**src/rtl/mul8s_rr_sched.sv**
```systemverilog
// Round-robin arbiter that shares one external 8x8 signed multiplier between NREQ requesters.
// Products return through a credit-guarded FIFO, tagged with the requester id, in grant order.
module mul8s_rr_sched #(
  parameter int NREQ  = 4,
  parameter int DEPTH = 4
) (
  input  logic                    clock,
  input  logic                    reset,
  input  logic [NREQ-1:0]         req_valid,
  output logic [NREQ-1:0]         req_ready,
  input  logic [8*NREQ-1:0]       req_a,
  input  logic [8*NREQ-1:0]       req_b,
  output logic [7:0]              mul_a,
  output logic [7:0]              mul_b,
  input  logic [15:0]             mul_o,
  output logic                    rsp_valid,
  input  logic                    rsp_ready,
  output logic [15:0]             rsp_data,
  output logic [$clog2(NREQ)-1:0] rsp_id
);

  localparam int IDW = $clog2(NREQ);
  localparam int PW  = $clog2(DEPTH);
  localparam int CW  = PW + 1;
  localparam int EW  = 16 + IDW;

  logic [IDW-1:0] ptr_q, ptr_d;
  logic           s1_valid_q;
  logic [7:0]     s1_a_q, s1_b_q;
  logic [IDW-1:0] s1_id_q;

  logic [EW-1:0]  mem_q [DEPTH];
  logic [PW-1:0]  wr_ptr_q, rd_ptr_q;
  logic [CW-1:0]  count_q, count_d;

  logic           credit_ok, grant_found, accept, push, pop;
  logic [IDW-1:0] grant_idx, cand;
  logic [IDW:0]   cand_sum;
  logic [EW-1:0]  head;

  // Credit counts the stage-1 entry too, so every accepted operand pair owns a FIFO slot.
  // Only registered state feeds this, keeping rsp_ready out of the req_ready path.
  assign credit_ok = (count_q + CW'(s1_valid_q)) < CW'(DEPTH);

  always_comb begin
    grant_found = 1'b0;
    grant_idx   = '0;
    cand_sum    = '0;
    cand        = '0;
    for (int k = 0; k < NREQ; k++) begin
      cand_sum = {1'b0, ptr_q} + (IDW+1)'(k);
      if (cand_sum >= (IDW+1)'(NREQ)) begin
        cand_sum = cand_sum - (IDW+1)'(NREQ);
      end
      cand = cand_sum[IDW-1:0];
      if (!grant_found && req_valid[cand]) begin
        grant_found = 1'b1;
        grant_idx   = cand;
      end
    end
  end

  always_comb begin
    req_ready = '0;
    if (!reset && credit_ok && grant_found) begin
      req_ready[grant_idx] = 1'b1;
    end
  end

  assign accept = |(req_valid & req_ready);

  always_comb begin
    ptr_d = ptr_q;
    if (accept) begin
      ptr_d = (grant_idx == IDW'(NREQ - 1)) ? '0 : grant_idx + IDW'(1);
    end
  end

  always_ff @(posedge clock or posedge reset) begin
    if (reset) begin
      ptr_q      <= '0;
      s1_valid_q <= 1'b0;
      s1_a_q     <= '0;
      s1_b_q     <= '0;
      s1_id_q    <= '0;
    end else begin
      ptr_q      <= ptr_d;
      s1_valid_q <= accept;
      if (accept) begin
        s1_a_q  <= req_a[{grant_idx, 3'b000} +: 8];
        s1_b_q  <= req_b[{grant_idx, 3'b000} +: 8];
        s1_id_q <= grant_idx;
      end
    end
  end

  assign mul_a = s1_a_q;
  assign mul_b = s1_b_q;

  assign push      = s1_valid_q;
  assign rsp_valid = (count_q != '0);
  assign pop       = rsp_valid & rsp_ready;
  assign count_d   = count_q + CW'(push) - CW'(pop);

  always_ff @(posedge clock or posedge reset) begin
    if (reset) begin
      wr_ptr_q <= '0;
      rd_ptr_q <= '0;
      count_q  <= '0;
    end else begin
      count_q <= count_d;
      if (push) wr_ptr_q <= wr_ptr_q + PW'(1);
      if (pop)  rd_ptr_q <= rd_ptr_q + PW'(1);
    end
  end

  // Storage needs no reset: nothing is visible unless count_q says so.
  always_ff @(posedge clock) begin
    if (push) mem_q[wr_ptr_q] <= {mul_o, s1_id_q};
  end

  assign head     = mem_q[rd_ptr_q];
  assign rsp_data = rsp_valid ? head[EW-1:IDW] : '0;
  assign rsp_id   = rsp_valid ? head[IDW-1:0] : '0;

endmodule

```
**config.mk**
```make
export PLATFORM = asap7
export DESIGN_NAME = mul8s_rr_sched
export DESIGN_NICKNAME = d
export VERILOG_FILES = /design/src/rtl/mul8s_rr_sched.sv
export SDC_FILE = /design/constraint.sdc
export NUM_CORES = 1
export LEC_CHECK = 0
export ABC_AREA = 1
export BUFFER_PORTS_ARGS = -buffer_cell BUFx3_ASAP7_75t_R
export CORE_MARGIN = 0.5
export CORE_UTILIZATION = 61
export CORNER = TC
export DETAILED_ROUTE_END_ITERATION = 6
export PLACE_DENSITY = 0.88
export SYNTH_ARGS = -nofsm -noshare
export SYNTH_HDL_FRONTEND = slang
export SYNTH_SLANG_ARGS = --single-unit
```
**constraint.sdc**
```tcl
# times in ps, capacitances in fF
create_clock -name clock -period 900 [get_ports clock]
set_input_delay 270 -clock clock [delete_from_list [all_inputs] [get_ports clock]]
set_output_delay 270 -clock clock [all_outputs]
set_load 0.5 [all_outputs]
```
== After elaboration in Yosys (flattened, before gate mapping) ==
Memories as Yosys holds them, arrays and structs flattened.
Index checks and enable logic that the tools add are counted.
Storage, ports and cells
  register bits after elaboration: 28
  memory bits (writable): 72
  input port bits: 87
  output and inout port bits: 39
  word-level logic and storage cells: 77
  memories kept: 1
Memory list
  mem_q: words 4, width 18, rd ports 1, clocked after memory_dff 0, wr ports 1, RTL line 32  | logic [EW-1:0] mem_q [DEPTH];
Cells by class
  $add $sub $neg: 12
  $lt $le $gt $ge: 11
  equal/unequal tests: 1
  shifts and indexed selects: 2
  mux-type cells: 28
  bitwise gates (word level): 2
  reduce and logical (&&, ||, !) cells: 12
Operator list (count)
  variable part select 32 x 6 -> 8 bit: 2
  2-to-1 mux 2 bit: 10
  2-to-1 mux 16 bit: 1
  < comparator 2 x 3 -> 1 bit, second input constant: 5
  2-to-1 mux 1 bit: 11
  greater-or-equal comparator 3 bit, second input constant: 3
  binary-select mux 1 bit (select 2 bit): 4
  subtractor 2 x 1 -> 2 bit, second input constant: 4
  adder 2 x 1 -> 2 bit, second input constant: 3
  adder 2 x 2 -> 3 bit, second input constant: 2
  logical AND 1 bit: 6
  AND 4 bit: 1
  logical NOT 1 bit: 4
  2-to-1 mux 4 bit: 1
  OR reduction 4 bit: 1
  adder 2 x 1 -> 3 bit, second input constant: 1
  adder 3 x 1 -> 3 bit: 1
  greater-or-equal comparator 2 x 3 -> 1 bit, second input constant: 1
  < comparator 3 bit, second input constant: 1
  nonzero test 3 bit: 1
  subtractor 3 x 1 -> 3 bit: 1
  demux 1 bit (select 2 bit): 1
  == test 2 bit, second input constant: 1
  greater-or-equal comparator 2 x 1 -> 1 bit, second input constant: 1
  AND 1 bit: 1

== Logic depth before layout (Yosys ltp) ==
Gate-level depths: netlist (run 1).
  depth in word-level cells: 21
  gate-level depth with buffers: 13
  gate-level depth less buffers: 12

== Least setup slack after synthesis (run 1) ==
Ideal clock, no wire load.
  path kind: input port to output port
  start point: input port reset
  end point: output port req_ready[2]
  arrival: 506.5 ps
  data required time: 630.0 ps
  slack: 123.5 ps
  stages: 6
  buffers on the path: 1
  cell sequence: INVx1 -> OA21x2 -> NAND2x1 -> BUFx2 -> INVx1 -> AND3x1
On the way
  word-level cells in the longest chain between the ends: 4
Ends and longest elaborated chain
  start, declared: RTL line 8  | input logic reset,
  logical NOT 1 bit (no line)
  logical AND 1 bit (2 in a row): RTL line 65  | if (!reset && credit_ok && grant_found) begin
  2-to-1 mux 4 bit: RTL line 65
  end, declared: RTL line 10  | output logic [NREQ-1:0] req_ready,
Every way passes these cells.

== Worst setup path after layout (run 1) ==
  start point: input port req_valid[0]
  end point: output port req_ready[3]
On the way
  word-level cells in the longest chain between the ends: 17
  elaborated cells on any way between the ends: 29
  those cells by class: order compare: 2; mux: 19; reduce/logical: 8
Ends and longest elaborated chain
  start, declared: RTL line 9  | input logic [NREQ-1:0] req_valid,
  binary-select mux 1 bit (select 2 bit): RTL line 56  | if (!grant_found && req_valid[cand]) begin
  2-to-1 mux 1 bit (implied by the code): RTL line 56
  2-to-1 mux 1 bit: RTL line 56
  logical NOT 1 bit: RTL line 56
  logical AND 1 bit: RTL line 56
  2-to-1 mux 1 bit: RTL line 56
  logical NOT 1 bit: RTL line 56
  logical AND 1 bit: RTL line 56
  2-to-1 mux 1 bit: RTL line 56
  logical NOT 1 bit: RTL line 56
  logical AND 1 bit: RTL line 56
  2-to-1 mux 2 bit: RTL line 56
  < comparator 2 x 3 -> 1 bit (implied by the code) / greater-or-equal comparator 2 x 1 -> 1 bit (equally long branches): RTL line 66  | req_ready[grant_idx] = 1'b1;
  logical AND 1 bit (implied by the code): RTL line 66
  2-to-1 mux 1 bit (implied by the code): RTL line 66
  demux 1 bit (select 2 bit): RTL line 66
  2-to-1 mux 4 bit *: RTL line 65
Mark *: on every way between the ends. The rest lies on a longest branch, timed or not. The select of a mux whose other input is x is not followed.

==> impl_results.md, run 1 <==
- Outcome: finished, final reports clean
- Highest-count cells in the layout ignoring fill and taps: BUFx3 (134), AO21x1 (111), NAND2x1 (80), DFFHQNx1 (72), NOR2x1 (48)
- Core ar.: between 100 and 150 um^2
- Peak VDD IR: 3520 uV
- Post-CTS Setup Bufs: 0
- Worst Reg-to-Reg Cells: 12
- CP Capture Type: output pin
- Ant diodes: 0
- Ys Warns: 1
- Total CTS buffers: 9
- Final Hold Fails: 0
- Initial Util: about 62%
- Sink Count: 100
- PwrDens: slightly below 10,000 mW/mm^2
- Multi-input logic area: approximately 47 um^2
- Startpoint type of the worst setup path: primary input
- Reg area: between 30 and 40 um^2
- Max-slew violations: 0
- Later-pin clock latency in the skew report: about 66 ps
- Unrepaired setup endpoints after global routing: no
- Crit share post-route: 90.2%
- Iteration count of the initial detailed-routing pass: 4
- Reg clk slew, reported paths: about 32 ps
- HP Class: flop to flop
- Netlist cell types: 26
- Maxcap violations: 0
- Aggregate routed wire length: about 1.6 mm
- Syn Std Cell Area: between 80 and 90 um^2
- Total Neg Setup Slack: 0 ps
- # hold bufs at CTS: 0
- # fillers: 673
- First-pass GRT wire length: between 2 and 3 mm
- H-tree depth: 3
- Port Buffers: around 130
- Largest net degree at the start of global routing: 38
- Number of global-route vias before repair: about 6,000
- Die area: between 150 and 200 um^2
- Vias: just under 6,000
- Most common cell after layout, fill and taps aside: BUFx3
- Die Ht: between 10 and 15 um
- Max frequency: about 1.2 GHz
- PostCTS Resize Cnt: 0
- Initial DRC Count: 83
- Syn-to-layout area delta: 16.1%
- #FFs+latches synth: 100
- DP Wirelength: between 1 and 1.5 mm
- Die X: about 13 um
- Maximum buffer depth of the clock tree: 2
- RePlAce Congestion: 0.552
- Hold Path Depth: 2
- Post-Syn Area per Cell: ~0.13 um^2
- DR WL M3: approximately 790 um
- Layout Nets: about 860
- Clock Skews: 4.77 ps
- Worst EP required: ~630 ps
- Vias per Instance: 6.87
- Total power: a little under 1 mW
- Critical path class: primary input to output pin
- Top-Level Pins: 126
- Leakage: 76.4 nW
- Rows: between 40 and 50
- Cells after synthesis: about 650
- Total GRT Usage: 12.3%
- WL M2: 552 um
- Post-DR wirelength/cell: between 1.5 and 2 um
- Crit path max fanout: 19
- Share of cells above drive strength 1: approximately 33%
- Drt drc: 0
- Worst-margin pin slew: approximately 270 ps
- Final min period: 812 ps
- Final ANT Viol Nets: 0
- CTS root buffer: BUFx4
- Crit path DAT: approximately 540 ps
- M4 wire length: about 170 um
- Setup violators final: 0
- Post-synthesis sequential area ratio: 37.3%
- TritonCTS clock tree: built
- Total global routing overflow: 0
- Rel. slew slack: between 15 and 20%
[per-layer routing]
| layer | part of all wire, % | track usage [%] |
|---|---|---|
| M4 | 11 | 4.38 |
| M6 | 0 | 0 |
| M3 | 51 | 25.7 |
| M5 | 3.1 | 3.43 |
| M7 | 0 | 0 |
| M2 | 35 | 26.3 |
[state kept, by name, summed over array words and instances, names as in the netlist]
signal    cells
mul_b         8
mul_a         8
ptr_q         2
wr_ptr_q      2
s1_id_q       2
mem_q        72
rd_ptr_q      2
push          1
count_q       3
[worst paths after layout]
check,from,to,slack (ps)
setup / recovery,req_valid[0],req_ready[3],88
hold / removal,mem_q[0][2]$_DFFE_PP_,mem_q[0][2]$_DFFE_PP_,64
setup reg to reg,ptr_q[0]$_DFFE_PP0P_,mul_a[2]$_DFFE_PP0P_,404
hold reg to reg,mem_q[0][2]$_DFFE_PP_,mem_q[0][2]$_DFFE_PP_,64
max in group asynchronous,reset,mul_b[5]$_DFFE_PP0P_,633
min in group asynchronous,reset,count_q[0]$_DFF_PP0_,232
[worst max-delay path, cell delays in order]
cell and delay [ps]:
BUFx3 16, INVx1 15, NOR2x1 19, NOR2x1 19
NAND2x1 18, NAND2x2 17, INVx1 12, NAND2x1 17
NAND2x2 14, NAND2x2 44, NOR2x2 33, AND2x2 28
BUFx3 17
[power breakdown]
part / switching (mW) / internal [mW]
Combinational: 0.298 / 0.289
Clock: 0.0468 / 0.0351
Sequential: 0.0497 / 0.244
Total: 0.394 / 0.568
[cell families (layout without fill, tap and decap cells)]
group           after synthesis  after routing  share of synthesized area [%]
flops                       100            100                           37.3
simple gates                226            226                           26.8
xor+xnor                     12             12                           2.27
compound gates              225            225                           26.5
buf+inv                      83            190                           6.96
other cells                   1             28                         0.0517
[cell usage after synthesis]
library cell    n  area share [%]
NOR3x1          2            0.38
NOR2x2          3            0.52
NOR2x1         48             5.0
NAND2x1        80             8.3
AND2x4         11             1.9
OAI21x1        37             5.1
OA21x2         37             4.5
NAND3x1        17             3.2
BUFx3           4            0.41
INVx2           2            0.14
AND2x2         29             3.0
BUFx6f          4            0.69
AND3x1         21             2.2
INVx1          36             1.9
OR3x1           2            0.21
DFFHQNx1       72              25
BUFx2          33             2.8
BUFx12f         3            0.93
DFFASRHQNx1    28              13
AO21x1        111              11
AOI21x1        40             5.5
XNOR2x2         3            0.57
INVx3           1           0.086
XOR2x2          9             1.7
TIEHIx1         1           0.052
NAND2x2        13             2.2
[area by class of cell]
type / instances / area share, %
multi-input cells: 463 / 47.9
flip-flops and latches: 100 / 32.1
repair buffers: 135 / 12.1
well taps: 86 / 2.55
inverters: 39 / 1.79
clock buffers: 12 / 1.56
tie cells: 28 / 1.25
clock inverters: 4 / 0.652
[metrics by stage]
step	cell area [um^2]	std cells	util (%)	hold WS, ps	setup slack, ps
floorplan	85.8	674	-	63.4	123
global placement	96.0	850	70.5	64.4	97.2
detailed placement	96.2	851	70.7	64.6	89.2
CTS	98.3	867	72.3	64.1	88.2
global route	98.3	867	72.3	65.6	74.9
finish	98.3	867	72.3	64.1	88.1
Power figures use the tool's default switching activity.
==> run 2, diff against run 1 <==
--- a/config.mk
+++ b/config.mk
@@ -5,13 +5,13 @@
 export SDC_FILE = /design/constraint.sdc
 export NUM_CORES = 1
 export LEC_CHECK = 0
-export ABC_AREA = 1
+export ABC_AREA = 0
 export BUFFER_PORTS_ARGS = -buffer_cell BUFx3_ASAP7_75t_R
 export CORE_MARGIN = 0.5
-export CORE_UTILIZATION = 61
+export CORE_UTILIZATION = 45
 export CORNER = TC
 export DETAILED_ROUTE_END_ITERATION = 6
-export PLACE_DENSITY = 0.88
+export PLACE_DENSITY = 0.68
 export SYNTH_ARGS = -nofsm -noshare
 export SYNTH_HDL_FRONTEND = slang
 export SYNTH_SLANG_ARGS = --single-unit
==> impl_results.md, run 2 <==
- Rel. slew slack: 7.51% (was 16.7%)
- Initial DRC Count: 157 (was 83)
- Register share of total power: 38.0% (was 30.5%)
- Total GRT Usage: 10.2% (was 12.3%)
- Synth async-reset ratio: 28.0% (unchanged)
- Final min period: 801 ps (was 812 ps)
- Total internal power: 0.516 mW (was 0.568 mW)
- Reg area: 31.6 um^2 (unchanged)
- Worst Path Buf+Inv: 4 (unchanged)
- Ant diodes: 0 (unchanged)
- HP Class: flop to flop (unchanged)
- Layout Cells excl Fill: 869 (was 867)
- # hold bufs at CTS: 0 (unchanged)
- Sink Count: 100 (unchanged)
- Leakage: 75.2 nW (was 76.4 nW)
- Max-slew violations: 0 (unchanged)
- Die area: 214 um^2 (was 163 um^2)
- Worst-margin pin slew: 296 ps (was 267 ps)
- First-pass GRT wire length: 2.81 mm (was 2.63 mm)
- Crit path top cell by count: BUFx3 (was NAND2x2)
- Clock network fraction of design power: 8.7% (was 8.5%)
- Placed Cells: 854 (was 851)
- Top-Level Pins: 126 (unchanged)
- Slowest-stage cell, CP: NAND2x1 (was NAND2x2)
- Maxcap violations: 0 (unchanged)
- Number of global-route vias before repair: 6,129 (was 5,975)
- Core ar.: 183 um^2 (was 136 um^2)
- Clock Skews: 4.20 ps (was 4.77 ps)
- Post-Syn Area per Cell: 0.128 um^2 (was 0.131 um^2)
- Total global routing overflow: 0 (unchanged)
- Max reg flops: 72 (unchanged)
- Max frequency: 1.25 GHz (was 1.23 GHz)
- Crit share post-route: 89.0% (was 90.2%)
- Top_reg_cell synth: DFFHQNx1 (unchanged)
- Ys Warns: 1 (unchanged)
- Port Buffers: 125 (unchanged)
- Outcome: finished, final reports clean (unchanged)
- Yosys top cell by area: DFFHQNx1 (unchanged)
- RePlAce Congestion: 0.585 (was 0.552)
- R2r setup slk: 505 ps (was 404 ps)
- NetSw: 0.292 mW (was 0.394 mW)
- Total power: 0.809 mW (was 0.962 mW)
- Crit-path cells: BUFx3, INVx1, AND4x1, OR3x1, INVx2, NAND2x1, NOR2x1, BUFx3 (was BUFx3, INVx1, NOR2x1, NOR2x1, NAND2x1, NAND2x2, INVx1, NAND2x1, NAND2x2, NAND2x2, NOR2x2, AND2x2, BUFx3)
- Layout Nets: 852 (was 863)
- Peak VDD IR: 1720 uV (was 3520 uV)
- Reg with most FFs: mem_q (unchanged)
- Top cells by count, synth: OA211x2 (118), NAND2x1 (81), DFFHQNx1 (72), INVx1 (71), NOR2x1 (52) (was AO21x1 (111), NAND2x1 (80), DFFHQNx1 (72), NOR2x1 (48), AOI21x1 (40))
- Initial Util: 45.8% (was 62.2%)
- # fillers: 963 (was 673)
- Crit path max fanout: 22 (was 19)
- M4 wire length: 148 um (was 171 um)
- Highest-count cells in the layout ignoring fill and taps: BUFx3 (134), OA211x2 (118), NAND2x1 (81), DFFHQNx1 (72), INVx1 (71) (was BUFx3 (134), AO21x1 (111), NAND2x1 (80), DFFHQNx1 (72), NOR2x1 (48))
- DP Wirelength: 1.24 mm (was 1.11 mm)
- Reg clk slew, reported paths: 32 ps (about the same)
- Die Ht: 14.6 um (was 12.8 um)
- Vias: 6,466 (was 5,959)
- Final Core Density: 52.7% (was 72.3%)
- Synth top area share: 25.1% (was 24.8%)
- DR WL M3: 875 um (was 793 um)
- Multi-input logic area: 44.3 um^2 (was 47.1 um^2)
- Aggregate routed wire length: 1.78 mm (was 1.57 mm)
- Worst EP required: 630 ps (about the same)
- Crit-path max cell delay: 78 ps (was 44 ps)
- Setup violators final: 0 (unchanged)
- CP Capture Type: output pin (unchanged)
- H-tree depth: 3 (unchanged)
- Maximum buffer depth of the clock tree: 2 (unchanged)
- Die X: 14.6 um (was 12.8 um)
- #FFs+latches synth: 100 (unchanged)
- Share of cells above drive strength 1: 44.2% (was 33.2%)
- Combinational Power Share: 53.3% (was 61.0%)
- Switching Fraction: 36.2% (was 41.0%)
- Unrepaired setup endpoints after global routing: no (unchanged)
- Final ANT Viol Nets: 0 (unchanged)
- Critical path class: primary input to output pin (unchanged)
- Crit path DAT: 531 ps (was 542 ps)
- Total CTS buffers: 9 (unchanged)
- Startpoint type of the worst setup path: primary input (unchanged)
- Iteration count of the initial detailed-routing pass: 6 (was 4)
- TritonCTS clock tree: built (unchanged)
- Main area contributors after synthesis: DFFHQNx1 (25%), OA211x2 (16%), DFFASRHQNx1 (13%) (was DFFHQNx1 (25%), DFFASRHQNx1 (13%), AO21x1 (11%))
- PwrDens: 8380 mW/mm^2 (was 9790 mW/mm^2)
- Rows: 50 (was 43)
- Post-synthesis sequential area ratio: 37.8% (was 37.3%)
- Vias per Instance: 7.44 (was 6.87)
- Netlist cell types: 29 (was 26)
- Count leader, synth: OA211x2 (was AO21x1)
- Post-CTS Setup Bufs: 0 (unchanged)
- WL M2: 672 um (was 552 um)
- Top delay family on crit path: simple AND/OR/NAND/NOR gates (unchanged)
- Drt drc: 0 (unchanged)
- Later-pin clock latency in the skew report: 66 ps (about the same)
- Syn Std Cell Area: 83.7 um^2 (was 84.7 um^2)
- Largest net degree at the start of global routing: 53 (was 38)
- Total Neg Setup Slack: 0 ps (unchanged)
- CTS root buffer: BUFx4 (unchanged)
- Final Hold Fails: 0 (unchanged)
- Most common cell after layout, fill and taps aside: BUFx3 (unchanged)
- Post-DR wirelength/cell: 2.05 um (was 1.81 um)
- Cells after synthesis: 652 (was 647)
- Syn-to-layout area delta: 15.2% (was 16.1%)
- PostCTS Resize Cnt: 0 (unchanged)
-- run 2: cell types whose count changed in the layout (fill, tap and decap cells not counted), moves of 20 or more --
cell,before,now
AND2x2,29,3
AO21x1,111,51
AOI21x1,40,1
INVx1,36,71
OA211x2,0,118
OAI21x1,37,6
OR3x1,2,22
-- run 2: power by group through the flow --
stage	Combinational [mW]	Sequential, mW	Clock (mW)
floorplan	0.364	0.294	0
global placement	0.425	0.311	0
detailed placement	0.430	0.313	0
CTS	0.431	0.307	0.0713
global route	0.452	0.312	0.0751
finish	0.431	0.307	0.0705
-- run 2: tightest hold or removal path, delay by kind of cell (launching register included) --
family	cells	cell delay, ps
flops	1	58
compound gates	1	16
simple gates	1	10
-- run 2: stage by stage --
stage | hold WS (ps) | area (um^2) | worst slack, ps
floorplan | 64.3 | 84.9 | 193
global placement | 65.5 | 94.9 | 114
detailed placement | 65.4 | 94.9 | 106
global route | 66.2 | 96.5 | 93.2
CTS | 65.0 | 96.5 | 105
finish | 64.8 | 96.5 | 99.0
-- run 2: area by class of cell --
cell class | instances | share of cell area, %
sequential | 100 | 32.8
tie | 28 | 1.27
timing repair buffer | 134 | 12.2
multi-input combinational | 420 | 45.9
clock inverter | 4 | 0.423
clock buffer | 11 | 1.19
inverter | 72 | 3.28
tap | 100 | 3.02
-- run 2: logic make-up (layout without fill, tap and decap cells) --
group           after synthesis  count (layout)  synth area share [%]
buf+inv                     131             221                  9.33
flops                       100             100                  37.8
simple gates                171             171                  17.9
compound gates              242             242                  33.6
other cells                   1              28                0.0522
xor+xnor                      7               7                  1.36
-- run 2: final timing paths --
| check | start | end | depth (start not counted) |
|---|---|---|---|
| min in group asynchronous | reset | ptr_q[1]$_DFFE_PP0P_ | 2 |
| worst min register to register | mem_q[3][4]$_DFFE_PP_ | mem_q[3][4]$_DFFE_PP_ | 2 |
| max in group asynchronous | reset | count_q[2]$_DFF_PP0_ | 2 |
| worst min-delay path | mem_q[3][4]$_DFFE_PP_ | mem_q[3][4]$_DFFE_PP_ | 2 |
| worst max-delay path | req_valid[1] | req_ready[1] | 8 |
| worst max register to register | ptr_q[0]$_DFFE_PP0P_ | mul_a[3]$_DFFE_PP0P_ | 5 |
-- run 2: layer usage --
layer	global-route usage [%]	part of all wire, %
M2	23.6	38
M6	0	0
M5	4.03	4.9
M4	1.75	8.3
M3	20.4	49
M7	0	0
==> run 3, diff against run 2 <==
--- a/config.mk
+++ b/config.mk
@@ -12,6 +12,7 @@
 export CORNER = TC
 export DETAILED_ROUTE_END_ITERATION = 6
 export PLACE_DENSITY = 0.68
+export REMOVE_ABC_BUFFERS = 1
 export SYNTH_ARGS = -nofsm -noshare
 export SYNTH_HDL_FRONTEND = slang
 export SYNTH_SLANG_ARGS = --single-unit
==> impl_results.md, run 3 (same netlist as run 2, synthesis figures left out) <==
- Startpoint type of the worst setup path: primary input (unchanged)
- Post-CTS Setup Bufs: 0 (unchanged)
- Ant diodes: 0 (unchanged)
- Post-DR wirelength/cell: 1.92 um (was 2.05 um)
- WL M2: 677 um (was 672 um)
- DP Wirelength: 1.19 mm (was 1.24 mm)
- Unrepaired setup endpoints after global routing: no (unchanged)
- DR WL M3: 789 um (was 875 um)
- Vias per Instance: 7.05 (was 7.44)
- Total Neg Setup Slack: 0 ps (unchanged)
- Share of cells above drive strength 1: 44.4% (was 44.2%)
- Highest-count cells in the layout ignoring fill and taps: BUFx3 (134), OA211x2 (118), NAND2x1 (81), DFFHQNx1 (72), INVx1 (71) (unchanged)
- Crit-path max cell delay: 64 ps (was 78 ps)
- Initial DRC Count: 125 (was 157)
- Maximum buffer depth of the clock tree: 2 (unchanged)
- Layout Nets: 853 (was 852)
- Die X: 14.6 um (unchanged)
- Reg clk slew, reported paths: 29 ps (was 32 ps)
- Most common cell after layout, fill and taps aside: BUFx3 (unchanged)
- Crit-path cells: BUFx3, INVx1, AND4x1, OR3x1, INVx2, NAND2x1, NOR2x1, BUFx3 (unchanged)
- Crit path top cell by count: BUFx3 (unchanged)
- Crit path DAT: 509 ps (was 531 ps)
- Die area: 214 um^2 (unchanged)
- Port Buffers: 125 (unchanged)
- Reg area: 31.6 um^2 (unchanged)
- Number of global-route vias before repair: 5,805 (was 6,129)
- Cell area after layout: 97.6 um^2 (was 96.5 um^2)
- Crit share post-route: 86.5% (was 89.0%)
- Total global routing overflow: 0 (unchanged)
- Max-slew violations: 0 (unchanged)
- TritonCTS clock tree: built (unchanged)
- Sink Count: 100 (unchanged)
- Die Ht: 14.6 um (unchanged)
- Worst-margin pin slew: 292 ps (was 296 ps)
- Final Core Density: 53.4% (was 52.7%)
- CP Capture Type: output pin (unchanged)
- # hold bufs at CTS: 0 (unchanged)
- Slowest-stage cell, CP: NAND2x1 (unchanged)
- Max frequency: 1.28 GHz (was 1.25 GHz)
- PwrDens: 8480 mW/mm^2 (was 8380 mW/mm^2)
- Iteration count of the initial detailed-routing pass: 2 (was 6)
- Vias: 6,138 (was 6,466)
- Final Hold Fails: 0 (unchanged)
- Post-DP Area: 95.0 um^2 (was 94.9 um^2)
- Setup violators final: 0 (unchanged)
- Drt drc: 0 (unchanged)
- Multi-input logic area: 44.3 um^2 (unchanged)
- Reg with most FFs: mem_q (unchanged)
- CTS root buffer: BUFx4 (unchanged)
- Critical path class: primary input to output pin (unchanged)
- Clock Skews: 6.12 ps (was 4.20 ps)
- Outcome: finished, final reports clean (unchanged)
- Largest net degree at the start of global routing: 49 (was 53)
- Total GRT Usage: 9.59% (was 10.2%)
- Final min period: 779 ps (was 801 ps)
- Worst EP required: 630 ps (about the same)
- HP Class: flop to flop (unchanged)
- Initial Util: 45.8% (unchanged)
- Top-Level Pins: 126 (unchanged)
- Maxcap violations: 0 (unchanged)
- Leakage: 76.8 nW (was 75.2 nW)
- Crit path max fanout: 22 (unchanged)
- Later-pin clock latency in the skew report: 68 ps (was 66 ps)
- Syn-to-layout area delta: 16.6% (was 15.2%)
- Top delay family on crit path: simple AND/OR/NAND/NOR gates (unchanged)
- H-tree depth: 3 (unchanged)
- Worst Path Buf+Inv: 4 (unchanged)
- Aggregate routed wire length: 1.67 mm (was 1.78 mm)
- M4 wire length: 164 um (was 148 um)
- Final ANT Viol Nets: 0 (unchanged)
- Rows: 50 (unchanged)
- Max reg flops: 72 (unchanged)
- # fillers: 950 (was 963)
- Peak VDD IR: 2320 uV (was 1720 uV)
- RePlAce Congestion: 0.568 (was 0.585)
- Core ar.: 183 um^2 (unchanged)
- PostCTS Resize Cnt: 0 (unchanged)
- Total CTS buffers: 9 (unchanged)
- Rel. slew slack: 8.66% (was 7.51%)
- First-pass GRT wire length: 2.68 mm (was 2.81 mm)
## run 3: cell types whose count changed in the layout (fill, tap and decap cells not counted)
| cell | delta |
|---|---|
| INVx4 | +1 |
| BUFx4f | -2 |
| BUFx24 | +2 |
| BUFx6f | +1 |
| BUFx10 | +1 |
| CKINVDCx5p33 | +1 |
| INVx5 | -1 |
| INVx6 | -1 |
## run 3: final cells by class
class                           count  area share, %
Multi-Input combinational cell    420           45.3
Sequential cell                   100           32.4
Timing Repair Buffer              135           12.2
Inverter                           72           3.24
Tap cell                          100           2.99
Clock buffer                       12           2.05
Tie cell                           28           1.25
Clock inverter                      4          0.612
## run 3: through the flow
stage	worst slack (ps)	total power [mW]	cells	hold WS (ps)
floorplan	1.06	0.639	620	64.3
global placement	129	0.734	855	65.4
detailed placement	126	0.741	855	65.2
CTS	125	0.832	871	64.7
global route	112	0.861	871	66.3
finish	121	0.828	871	64.6
## run 3: final timing paths
kind	startpoint	endpoint	slack, ps	cells past startpoint
min in group asynchronous	reset	mul_a[7]$_DFFE_PP0P_	253	2
hold / removal	mem_q[3][13]$_DFFE_PP_	mem_q[3][13]$_DFFE_PP_	65	2
hold reg to reg	mem_q[3][13]$_DFFE_PP_	mem_q[3][13]$_DFFE_PP_	65	2
setup reg to reg	ptr_q[0]$_DFFE_PP0P_	mul_b[3]$_DFFE_PP0P_	501	5
setup / recovery	req_valid[1]	req_ready[3]	121	8
max in group asynchronous	reset	mul_a[0]$_DFFE_PP0P_	603	2
## run 3: power breakdown
| group | total [mW] | internal, mW | switching [mW] |
|---|---|---|---|
| sequential | 0.307 | 0.244 | 0.0631 |
| clock | 0.0945 | 0.0474 | 0.0471 |
| combinational | 0.426 | 0.247 | 0.179 |
## run 3: worst reg2reg max path: stages, from the launching register on
cell and delay, ps:
DFFASRHQNx1 87, AND2x2 40, AOI211x1 132, OA211x2 66, OA211x2 30, AO31x2 25
## run 3: routing by layer
metal	vias up	part of all wire (%)	global-route usage (%)
M1	2444	-	-
M2	3324	41	22.3
M3	328	47	18.9
M4	42	9.8	3.22
M5	0	2.3	2.32
M6	0	0	0
M7	-	0	0
